`src/rtl/control_sequencer.sv`:
```
// Hardwired control unit: fetch (T0-T2 with memory-ready wait) then decode/execute of ALU, unary, nop and halt.
// Optional build macro CTRL_MULDIV_EN adds mul/div execute sequences (T3-T6) using the 64-bit Z register.
module control_sequencer #(
   parameter int REG_SEL_W = 4
) (
   input  logic                 clock,
   input  logic                 clear,
   input  logic                 run,
   input  logic [31:0]          ir,
   input  logic                 mem_rdy,
   output logic                 PCout,
   output logic                 Zlowout,
   output logic                 Zhighout,
   output logic                 MDRout,
   output logic                 MARin,
   output logic                 PCin,
   output logic                 MDRin,
   output logic                 IRin,
   output logic                 Yin,
   output logic                 Zlowin,
   output logic                 HIin,
   output logic                 LOin,
   output logic                 IncPC,
   output logic                 Read,
   output logic [4:0]           alu_op,
   output logic                 reg_out,
   output logic                 reg_in,
   output logic [REG_SEL_W-1:0] reg_sel,
   output logic                 busy,
   output logic                 halted,
   output logic                 illegal,
   output logic [3:0]           state
);

   typedef enum logic [3:0] {
      IDLE = 4'd0,
      T0   = 4'd1,
      T1   = 4'd2,
      T1W  = 4'd3,
      T2   = 4'd4,
      T3   = 4'd5,
      T4   = 4'd6,
      T5   = 4'd7,
      T6   = 4'd8,
      HALT = 4'd15
   } state_t;

   state_t state_q, state_d;
   logic   illegal_q, illegal_d;

   logic [4:0] opcode;
   logic [3:0] ra, rb, rc;
   logic       is_bin, is_un, is_nop, is_halt, is_md;
   logic       unused_ir;

   assign opcode    = ir[31:27];
   assign ra        = ir[26:23];
   assign rb        = ir[22:19];
   assign rc        = ir[18:15];
   assign unused_ir = ^ir[14:0];

   assign is_bin  = (opcode >= 5'd3) && (opcode <= 5'd11);
   assign is_un   = (opcode == 5'd17) || (opcode == 5'd18);
   assign is_nop  = (opcode == 5'd26);
   assign is_halt = (opcode == 5'd27);
`ifdef CTRL_MULDIV_EN
   assign is_md   = (opcode == 5'd15) || (opcode == 5'd16);
`else
   assign is_md   = 1'b0;
`endif

   // Handshake: memory data is valid in the cycle mem_rdy=1 while in T1/T1W;
   // the MDR captures it on that edge and the fetch moves on to T2.
   always_comb begin
      state_t after_s;
      after_s   = run ? T0 : IDLE;
      state_d   = state_q;
      illegal_d = illegal_q;
      case (state_q)
         IDLE: if (run) state_d = T0;
         T0:   state_d = T1;
         T1:   state_d = mem_rdy ? T2 : T1W;
         T1W:  if (mem_rdy) state_d = T2;
         T2:   state_d = T3;
         T3: begin
            if (is_bin || is_un || is_md) begin
               state_d = T4;
            end else if (is_nop) begin
               state_d = after_s;
            end else begin
               state_d = HALT;
               if (!is_halt) illegal_d = 1'b1;
            end
         end
         T4:   state_d = (is_bin || is_md) ? T5 : after_s;
         T5:   state_d = is_md ? T6 : after_s;
         T6:   state_d = after_s;
         HALT: state_d = HALT;
         default: state_d = IDLE;
      endcase
   end

   always_ff @(posedge clock or posedge clear) begin
      if (clear) begin
         state_q   <= IDLE;
         illegal_q <= 1'b0;
      end else begin
         state_q   <= state_d;
         illegal_q <= illegal_d;
      end
   end

   always_comb begin
      PCout    = 1'b0;
      Zlowout  = 1'b0;
      Zhighout = 1'b0;
      MDRout   = 1'b0;
      MARin    = 1'b0;
      PCin     = 1'b0;
      MDRin    = 1'b0;
      IRin     = 1'b0;
      Yin      = 1'b0;
      Zlowin   = 1'b0;
      HIin     = 1'b0;
      LOin     = 1'b0;
      IncPC    = 1'b0;
      Read     = 1'b0;
      alu_op   = 5'd0;
      reg_out  = 1'b0;
      reg_in   = 1'b0;
      reg_sel  = '0;
      case (state_q)
         T0: begin
            PCout  = 1'b1;
            MARin  = 1'b1;
            IncPC  = 1'b1;
            Zlowin = 1'b1;
         end
         T1: begin
            Zlowout = 1'b1;
            PCin    = 1'b1;
            Read    = 1'b1;
            MDRin   = 1'b1;
         end
         // PC was already loaded in T1; waiting only keeps the MDR tracking memory
         T1W: begin
            Read  = 1'b1;
            MDRin = 1'b1;
         end
         T2: begin
            MDRout = 1'b1;
            IRin   = 1'b1;
         end
         T3: begin
            if (is_bin) begin
               reg_out = 1'b1;
               reg_sel = REG_SEL_W'(rb);
               Yin     = 1'b1;
            end else if (is_un) begin
               reg_out = 1'b1;
               reg_sel = REG_SEL_W'(rb);
               alu_op  = opcode;
               Zlowin  = 1'b1;
            end
`ifdef CTRL_MULDIV_EN
            else if (is_md) begin
               reg_out = 1'b1;
               reg_sel = REG_SEL_W'(ra);
               Yin     = 1'b1;
            end
`endif
         end
         T4: begin
            if (is_bin) begin
               reg_out = 1'b1;
               reg_sel = REG_SEL_W'(rc);
               alu_op  = opcode;
               Zlowin  = 1'b1;
            end else if (is_un) begin
               Zlowout = 1'b1;
               reg_in  = 1'b1;
               reg_sel = REG_SEL_W'(ra);
            end
`ifdef CTRL_MULDIV_EN
            else if (is_md) begin
               // Zlowin loads the full 64-bit Z for mul/div results
               reg_out = 1'b1;
               reg_sel = REG_SEL_W'(rb);
               alu_op  = opcode;
               Zlowin  = 1'b1;
            end
`endif
         end
         T5: begin
            if (is_bin) begin
               Zlowout = 1'b1;
               reg_in  = 1'b1;
               reg_sel = REG_SEL_W'(ra);
            end
`ifdef CTRL_MULDIV_EN
            else if (is_md) begin
               Zlowout = 1'b1;
               LOin    = 1'b1;
            end
`endif
         end
`ifdef CTRL_MULDIV_EN
         T6: begin
            if (is_md) begin
               Zhighout = 1'b1;
               HIin     = 1'b1;
            end
         end
`endif
         default: ;
      endcase
   end

   assign busy    = (state_q != IDLE) && (state_q != HALT);
   assign halted  = (state_q == HALT);
   assign illegal = illegal_q;
   assign state   = state_q;

endmodule

```
`config.mk`:
```
export PLATFORM = asap7
export DESIGN_NAME = control_sequencer
export DESIGN_NICKNAME = d
export VERILOG_FILES = /design/src/rtl/control_sequencer.sv
export SDC_FILE = /design/constraint.sdc
export NUM_CORES = 1
export LEC_CHECK = 0
export BUFFER_PORTS_ARGS = -buffer_cell BUFx2_ASAP7_75t_R
export CAP_MARGIN = 20
export CORE_MARGIN = 2
export CORE_UTILIZATION = 34
export CORNER = BC
export CTS_BUF_LIST = BUFx8_ASAP7_75t_R BUFx16f_ASAP7_75t_R
export CTS_CLUSTER_SIZE = 40
export DETAILED_ROUTE_END_ITERATION = 12
export PLACE_DENSITY = 0.77
export SKIP_LAST_GASP = 1
export SLEW_MARGIN = 5
export SYNTH_ARGS = -nofsm -noshare
export SYNTH_HDL_FRONTEND = slang
export SYNTH_SLANG_ARGS = --single-unit
```
`constraint.sdc`:
```
# times in ps, capacitances in fF
create_clock -name clock -period 360 [get_ports clock]
set_input_delay 18 -clock clock [delete_from_list [all_inputs] [get_ports clock]]
set_output_delay 18 -clock clock [all_outputs]
set_load 2 [all_outputs]
```
==> impl_results.md, run 1 <==
- Outcome: completed
- Initial core utilization: around 37%
- Die ar.: 90.73 sq um
- Cells along the critical path: NAND2x1 > NOR2x1 > AND2x2 > OR2x4 > BUFx2
- Root buffer cell: BUFx8
- Share of the synthesized area in the top cell type: 18.26%
- Share of post-route cells with drive strength above 1: 59.57%
- Antenna viol nets, final: 0
- Final wirelength: 325 um
- Antenna cells: 0
- Crit path max-delay family: simple AND/OR/NAND/NOR gates
- Slew @ Worst Pin: 84.58 ps
- FF-to-FF path depth: 4
- Xor and xnor area share after synthesis: 1.685%
- Mean Syn Cell Area: 0.1128 sq um
- Final Hold Vio Count: 0
- Critical Path Max Stage Delay: approximately 72 ps
- Largest fanout on the critical path: 14
- WL/cell: 1.816 um
- Fillers: 177
- FF/Latch Area: 1.895 sq um
- Port buffer count: 49
- Die W: 9.525 um
- Drt via density: 5.771
- Min cycle time layout: approximately 230 ps
- Largest net degree at the start of global routing: 15
- Gr ovfl total: 0
- First-pass DRT Iterations: 2
- Core Area: 27.98 sq um
- Setup TNS Final: 0 ps
- Clock buffer depth: 2
- Post-synthesis compound-gate area fraction: between 30% and 40%
- Reg-to-reg startpoint: state[0]
- Highest clock rate: 4280 MHz
- GP Congestion: 0.5075
- Largest family of logic cells by synthesized area: simple AND/OR/NAND/NOR gates
- Post-route DRC: 0
- RSZ-0062 raised after global routing: no
- Fin crit share: 64.90%
- Final HPWL DP: 284.9 um
- GRT Total Usage: 4.251%
- Synth Warn #: 1
- CTS tree: done
- Synthesized area: 10.38 sq um
- Max-Cap Viols: 0
- Post-Syn Instances: 92
- Rows: 19
- Syn-to-layout area delta: 43.96%
- Via Count: around 1,000
- Area share of fa/ha/maj cells after synthesis: 0%
- Commonest non-fill, non-tap cells in the layout: 50 x BUFx2, 13 x AND2x2, 9 x INVx1, 8 x AO21x1, 7 x AND3x1
- Synthesized flop and latch total: 5
- Vias in the first global route: between 900 and 1,000
- Peak VDD IR: 9.140 mV
- Setup violators final: 0
- Footprint of the multi-input gates: 6.853 sq um
- Placed Area: 14.30 sq um
- Final Slew Violations: 0
- Crit Reg-Reg Endpoint: state[0]
- Simple-gate share of the synthesized area: 32.58%
- Non-filler cells, final: 179
- Tot Pwr: 0.2593 mW
- Placed Cells: around 170
- Clock Skews: between 0.5 and 0.6 ps
- Die height: about 9.5 um
- Max-slew headroom: 73.57%
- HP Class: input port to async pin
- I/O Pins: 68
- Commonest non-fill, non-tap cell in the layout: BUFx2
- Sequential element share of the synthesized area: 18.26%
- Worst-skew pair later-pin latency: around 31 ps
- Area leader, netlist: DFFASRHQNx1
- Total CTS buffers: 3
- Worst setup path class: register to output port
- Slowest-stage cell, CP: DFFASRHQNx1
- Clock Sinks: 5
- PwrDens: between 15,000 and 20,000 nW/um^2
- Largest cells by area after synthesis: DFFASRHQNx1 18%, AND2x2 11%, AO21x1 6.7%
- Library cells used by synthesis: 31
- DRT iter0 DRCs: 75
- Worst EP required: 342 ps
- Final instance area: 14.94 sq um
- Worst Path Arrival: 216 ps
- First-pass GRT wire length: 493 um
- CTS resizes: 0
- H-tree depth: 1
- WP buf/inv: 1
- Startpoint types: register
- FF-to-FF setup slack: approximately 190 ps
- Clock Pin Slew Worst Setup and Hold Paths: 7 ps
- Leakage: 8.819 nW
- Nets: 178
- CP endpoint kind: output port
## synthesized netlist by cell type
library cell	instances
AND2x2	13
AO21x1	8
BUFx2	8
INVx1	8
AND3x1	7
DFFASRHQNx1	5
OA21x2	4
AO222x2	3
BUFx6f	3
INVx2	3
NAND2x1	3
NOR2x1	3
AND4x1	2
AND4x2	2
AO221x1	2
AO32x1	2
AOI21x1	2
AND5x1	1
AO211x2	1
AO21x2	1
AO221x2	1
AO31x2	1
AOI211x1	1
NOR3x1	1
OR2x2	1
OR2x4	1
OR3x1	1
OR4x1	1
TIEHIx1	1
TIELOx1	1
XOR2x1	1
## worst register-to-register path: stages, from the launching register on
cell and delay, ps:
DFFASRHQNx1 67, INVx2 21, AND4x1 35, OA21x2 19, AO221x1 18
## power breakdown
| part | switching, mW | internal (mW) |
|---|---|---|
| logic | 0.0778 | 0.0822 |
| clock network | 0.0102 | 0.0381 |
| registers | 0.0198 | 0.0312 |
| total | 0.108 | 0.151 |
## final cells by class
type / instances / area share (%)
Clock buffer: 3 / 3.512
Clock inverter: 1 / 0.2927
Tie cell: 8 / 2.341
Inverter: 11 / 3.512
Sequential cell: 5 / 12.68
Tap cell: 38 / 7.415
Timing Repair Buffer: 50 / 24.39
Multi-Input combinational cell: 63 / 45.85
## routing by layer
| layer | part of all wire [%] | global-route usage [%] | wire length [um] | vias to the layer above |
|---|---|---|---|---|
| M3 | 37 | 6.583 | 119 | 81 |
| M6 | 0 | 0 | 0 | 0 |
| M2 | 38 | 9.324 | 125 | 521 |
| M1 | - | - | - | 410 |
| M4 | 17 | 2.989 | 54 | 21 |
| M7 | 0 | 0 | 0 | - |
| M5 | 7.7 | 2.293 | 25 | 0 |
## worst max-delay path by stage
| stage | start | to | slack (ps) | cells past startpoint |
|---|---|---|---|---|
| floorplan | state[3] | reg_sel[0] | 188 | 4 |
| global placement | state[0] | reg_sel[0] | 161 | 5 |
| detailed placement | state[0] | reg_sel[0] | 159 | 5 |
| CTS | state[0] | reg_sel[0] | 126 | 5 |
| global route | state[3] | Zlowout | 119 | 5 |
| finish | state[3] | Zlowout | 126 | 5 |
## stage by stage
step                      utilization, %  hold slack, ps  setup WS (ps)
after global placement             51.12           27.26          161.4
after global routing               53.41           3.765          119.1
after floorplan                        -           15.79          188.2
after CTS                          53.41           3.379          125.6
after detailed placement           51.12           27.04          159.0
final                              53.41           3.013          126.3
## flip-flops by register name (all words and copies together), names as in the netlist
register  cells
state         4
illegal       1
## logic make-up (layout without fill, tap and decap cells)
| family | count (synthesis) | after routing |
|---|---|---|
| and+or+nand+nor | 36 | 36 |
| buffers and inverters | 22 | 65 |
| xor gates and xnor gates | 1 | 1 |
| other | 2 | 8 |
| DFF | 5 | 5 |
| AOI/OAI and AO/OA | 26 | 26 |
## what timing repair did
item                                   CTS  global route
setup buffers                            0             0
hold buffers                             1             0
endpoints found under the hold margin    5             0
(Power assumes the default switching activity.)
==> run 2: changes to the inputs <==
clock period = 235 ps   (was 360 ps; I/O delays follow)
==> run 2 against run 1 <==
- utilization grew 0.89 points
- register-to-register slack lost 120 ps
- cell count grew 1.7%
- largest cell class unchanged
==> impl_results.md, run 2 (same netlist as run 1, synthesis figures left out) <==
- First-pass GRT wire length: 513 um
- Net Sw Frac: 41.26%
- Setup violators final: 0
- Startpoint types: register
- Outcome: completed
- Max-Cap Viols: 0
- Final Slew Violations: 0
- Via Count: 1,057
- Syn-to-layout area delta: 46.35%
- Net switching power: 0.1661 mW
- Leakage: between 9 and 10 nW
- Final instance area: approximately 15 sq um
- Min cycle time layout: 221.0 ps
- CP endpoint kind: output port
- Worst Path Arrival: 209 ps
- Comb power frac: 65.3%
- Share of post-route cells with drive strength above 1: between 60% and 70%
- Slew @ Worst Pin: 66.26 ps
- Setup TNS Final: 0 ps
- Hold depth: 3
- Utilization after layout: between 50% and 60%
- GRT Total Usage: 4.282%
- CTS tree: done
- Max reg flops: 4
- Commonest non-fill, non-tap cell in the layout: BUFx2
- Highest clock rate: 4526 MHz
- Clock Pin Slew Worst Setup and Hold Paths: ~7 ps
- Core Area: 27.98 sq um
- Post-route DRC: 0
- Rows: 19
- PwrDens: 26,500 nW/um^2
- Peak VDD IR: 14.66 mV
- FF-to-FF path depth: 4
- I/O Pins: 68
- Final HPWL DP: 292.2 um
- Final wirelength: 334 um
- Largest fanout on the critical path: 9
- Initial core utilization: between 30% and 40%
- Die W: 9.525 um
- Final Hold Vio Count: 0
- HP Class: input port to register
- Max-slew headroom: 79.29%
- Sequential share of power: 16.6%
- Worst EP required: between 200 and 250 ps
- Root buffer cell: BUFx8
- Clock Skews: 0.4697 ps
- GP Congestion: between 0.5 and 0.6
- Die height: 9.525 um
- First-pass DRT Iterations: 2
- Vias in the first global route: between 900 and 1,000
- Worst setup path class: register to output port
- Fin crit share: 94.03%
- Worst-skew pair later-pin latency: slightly above 30 ps
- Internal power: ~0.24 mW
- Antenna cells: 0
- RSZ-0062 raised after global routing: no
- Commonest non-fill, non-tap cells in the layout: 51 x BUFx2, 13 x AND2x2, 9 x INVx1, 8 x AO21x1, 7 x AND3x1
- Total CTS buffers: 3
- Placed Area: 14.48 sq um
- Port buffer count: a little under 50
- Largest net degree at the start of global routing: 11
- CTS resizes: 0
- FF-to-FF setup slack: 62 ps
- Die ar.: 90.73 sq um
- Min Hold Slack: 8.608 ps
- Nets: 181
- Clock Sinks: 5
- WL/cell: ~1.8 um
- H-tree depth: 1
- Gr ovfl total: 0
- Clock buffer depth: 2
- DRT iter0 DRCs: 30
- Clock share of power: roughly 18%
- Antenna viol nets, final: 0
- Drt via density: 5.808
## run 2: changes by cell type in the layout (fill, tap and decap cells not counted), sizes merged
| cell | delta |
|---|---|
| BUF | +3 |
## run 2: cell type report
class | count | area (sq um)
Sequential cell | 5 | 1.895
Inverter | 11 | 0.5249
Timing Repair Buffer | 53 | 3.893
Fill cell | 169 | 12.79
Multi-Input combinational cell | 63 | 6.853
Tap cell | 38 | 1.108
Clock buffer | 3 | 0.5249
Clock inverter | 1 | 0.04374
Tie cell | 8 | 0.3499
## run 2: routing by layer
| metal | GRT usage (%) | up-vias | wire (um) |
|---|---|---|---|
| M1 | - | 416 | - |
| M2 | 9.529 | 541 | 128 |
| M3 | 7.196 | 81 | 127 |
| M4 | 2.627 | 19 | 53 |
| M5 | 1.788 | 0 | 23 |
| M6 | 0 | 0 | 0 |
| M7 | 0 | - | 0 |
## run 2: final timing paths
| check | startpoint | endpoint |
|---|---|---|
| worst min register to register | illegal | illegal |
| worst min-delay path | mem_rdy | state[2] |
| max in group asynchronous | clear | state[2] |
| worst max-delay path | state[1] | reg_sel[3] |
| worst max register to register | state[1] | state[2] |
| min in group asynchronous | clear | illegal |
## run 2: critical path: stages (launching register included)
cell and delay, ps:
DFFASRHQNx1 65, NOR2x1 19, AND5x1 23, AO21x2 23, AO222x2 30, BUFx2 16
## run 2: power by group through the flow
stage	logic [mW]	clock network [mW]	registers (mW)
floorplan	0.215	0	0.0574
global placement	0.262	0	0.0667
detailed placement	0.265	0	0.0673
CTS	0.267	0.0734	0.0668
global route	0.277	0.0752	0.0683
finish	0.263	0.0730	0.0669
## run 2: repair_timing
| action | 4_1_cts | 5_1_grt |
|---|---|---|
| setup buffers | 0 | 0 |
| hold endpoints to repair | 5 | 0 |
| hold buffers | 2 | 0 |
## run 2: through the flow
step / cells / setup slack (ps) / power, mW
2_1_floorplan: 98 / 69.40 / 0.2724
3_3_place_gp: 176 / 48.87 / 0.3290
3_5_place_dp: 176 / 47.06 / 0.3320
4_1_cts: 182 / 14.44 / 0.4068
5_1_grt: 182 / 7.813 / 0.4206
6_report: 182 / 14.03 / 0.4026
==> run 3: changes to the inputs <==
REMOVE_ABC_BUFFERS = 1   (was not set)
SLEW_MARGIN = 20   (was 5)
==> run 3 against run 2 <==
- largest cell class unchanged
- largest power group unchanged
- sequential power is 2% higher
- first-iteration DRC count decreased by 43%
- non-clock buffer count unchanged
- wire length up 3.0%
- sequential share of layout area did not move
- cell count unchanged
- combinational power hardly changed
- fmax down 0.37%
- utilization stayed put
- clock skew is essentially flat
- count of clock-buffer cells in the layout unchanged
==> impl_results.md, run 3 (same netlist as run 1, synthesis figures left out) <==
- Nets: about 180
- Pre-CTS setup slack: 45.43 ps
- Clock buffer depth: 2
- Slew @ Worst Pin: 66.44 ps
- Min Hold Slack: between 8 and 9 ps
- WP buf/inv: 1
- Setup TNS Final: 0 ps
- WL/cell: 1.890 um
- First-pass GRT wire length: around 540 um
- Leakage: 9.089 nW
- I/O Pins: 68
- Die W: 9.525 um
- Max-slew headroom: 79.24%
- Antenna cells: 0
- Clock Sinks: 5
- Share of post-route cells with drive strength above 1: 60.42%
- Largest fanout on the critical path: 9
- Clock Skews: 0.4842 ps
- Slowest-stage cell, CP: DFFASRHQNx1
- RSZ-0062 raised after global routing: no
- Commonest non-fill, non-tap cells in the layout: 51 x BUFx2, 13 x AND2x2, 9 x INVx1, 8 x AO21x1, 7 x AND3x1
- H-tree depth: 1
- Cells along the critical path: NOR2x1 > AND5x1 > AO21x2 > AO222x2 > BUFx2
- Core Area: around 28 sq um
- Rows: 19
- Final instance area: 15.19 sq um
- Gr ovfl total: 0
- Largest net degree at the start of global routing: 11
- Initial core utilization: 37.10%
- Clock Pin Slew Worst Setup and Hold Paths: 7 ps
- Final wirelength: 344 um
- Post-route DRC: 0
- Critical Path Max Stage Delay: 65 ps
- Setup Buffers After CTS: 0
- CTS tree: done
- Drt via density: approximately 5.8
- Worst-skew pair later-pin latency: a little over 30 ps
- GRT Total Usage: 4.493%
- Max-Cap Viols: 0
- Port buffer count: 49
- Peak VDD IR: 12.75 mV
- Vias in the first global route: 1,035
- Die ar.: about 91 sq um
- Syn-to-layout area delta: 46.35%
- Fin crit share: 94.37%
- CP endpoint kind: output port
- Utilization after layout: 54.30%
- Placed Area: 14.48 sq um
- Final Slew Violations: 0
- Worst Path Arrival: roughly 210 ps
- Crit path max-delay family: flip-flops
- Max reg flops: 4
- Highest clock rate: 4509 MHz
- GP Congestion: 0.4846
- Antenna viol nets, final: 0
- Root buffer cell: BUFx8
- Via Count: 1,048
- Commonest non-fill, non-tap cell in the layout: BUFx2
- Final HPWL DP: a little over 300 um
- PwrDens: between 20,000 and 30,000 nW/um^2
- Total CTS buffers: 3
- Startpoint types: register
- Worst EP required: 223 ps
- Final Hold Vio Count: 0
- DRT iter0 DRCs: 17
- Outcome: completed
- Setup violators final: 0
- Die height: 9.525 um
- Worst setup path class: register to output port
- Min cycle time layout: ~220 ps
- Setup ws final: 13.22 ps
- First-pass DRT Iterations: 3
- HP Class: input port to register
## run 3: cell counts in the layout (fill, tap and decap cells not counted)
Identical to the previous run, type by type.
## run 3: cell type report
type                            count  area, sq um
Fill cell                         162        12.79
Multi-Input combinational cell     63        6.853
Timing Repair Buffer               53        3.893
Sequential cell                     5        1.895
Tap cell                           38        1.108
Clock buffer                        3       0.5249
Inverter                           11       0.5249
Tie cell                            8       0.3499
Clock inverter                      1      0.04374
## run 3: stage by stage
step                power (mW)  instances
floorplan               0.2410         87
global placement        0.3297        176
detailed placement      0.3342        176
CTS                     0.4086        182
global route            0.4220        182
finish                  0.4046        182
## run 3: power breakdown
group	leakage (nW)	switching (mW)	total [mW]	internal, mW
clock network	0.473	0.0152	0.0735	0.0583
logic	8.05	0.132	0.263	0.130
registers	0.562	0.0205	0.0682	0.0477
total	9.09	0.168	0.405	0.236
## run 3: metal layers
metal / global-route usage, % / routed length [um]
M2: 9.335 / 128
M3: 8.595 / 148
M4: 2.038 / 41
M5: 1.972 / 25
M6: 0 / 0
M7: 0 / 0
## run 3: timing repair
action / CTS / global route
resized for setup: 0 / 0
hold buffers: 2 / 0
setup endpoints to repair: 0 / 0
hold endpoints to repair: 5 / 0
## run 3: worst reg2reg max path: stages (launching register included)
cell	delay (ps)
DFFASRHQNx1	65
INVx2	24
AND4x2	29
AO221x1	25
OA21x2	17
## run 3: final timing paths
path                          start         end  slack [ps]  cells after the start
hold / removal              mem_rdy    state[1]           9                      3
max in group asynchronous     clear    state[3]         216                      4
setup reg to reg           state[1]    state[2]          62                      4
setup / recovery           state[1]  reg_sel[2]          13                      5
hold reg to reg             illegal     illegal          48                      2
min in group asynchronous     clear     illegal          10                      4
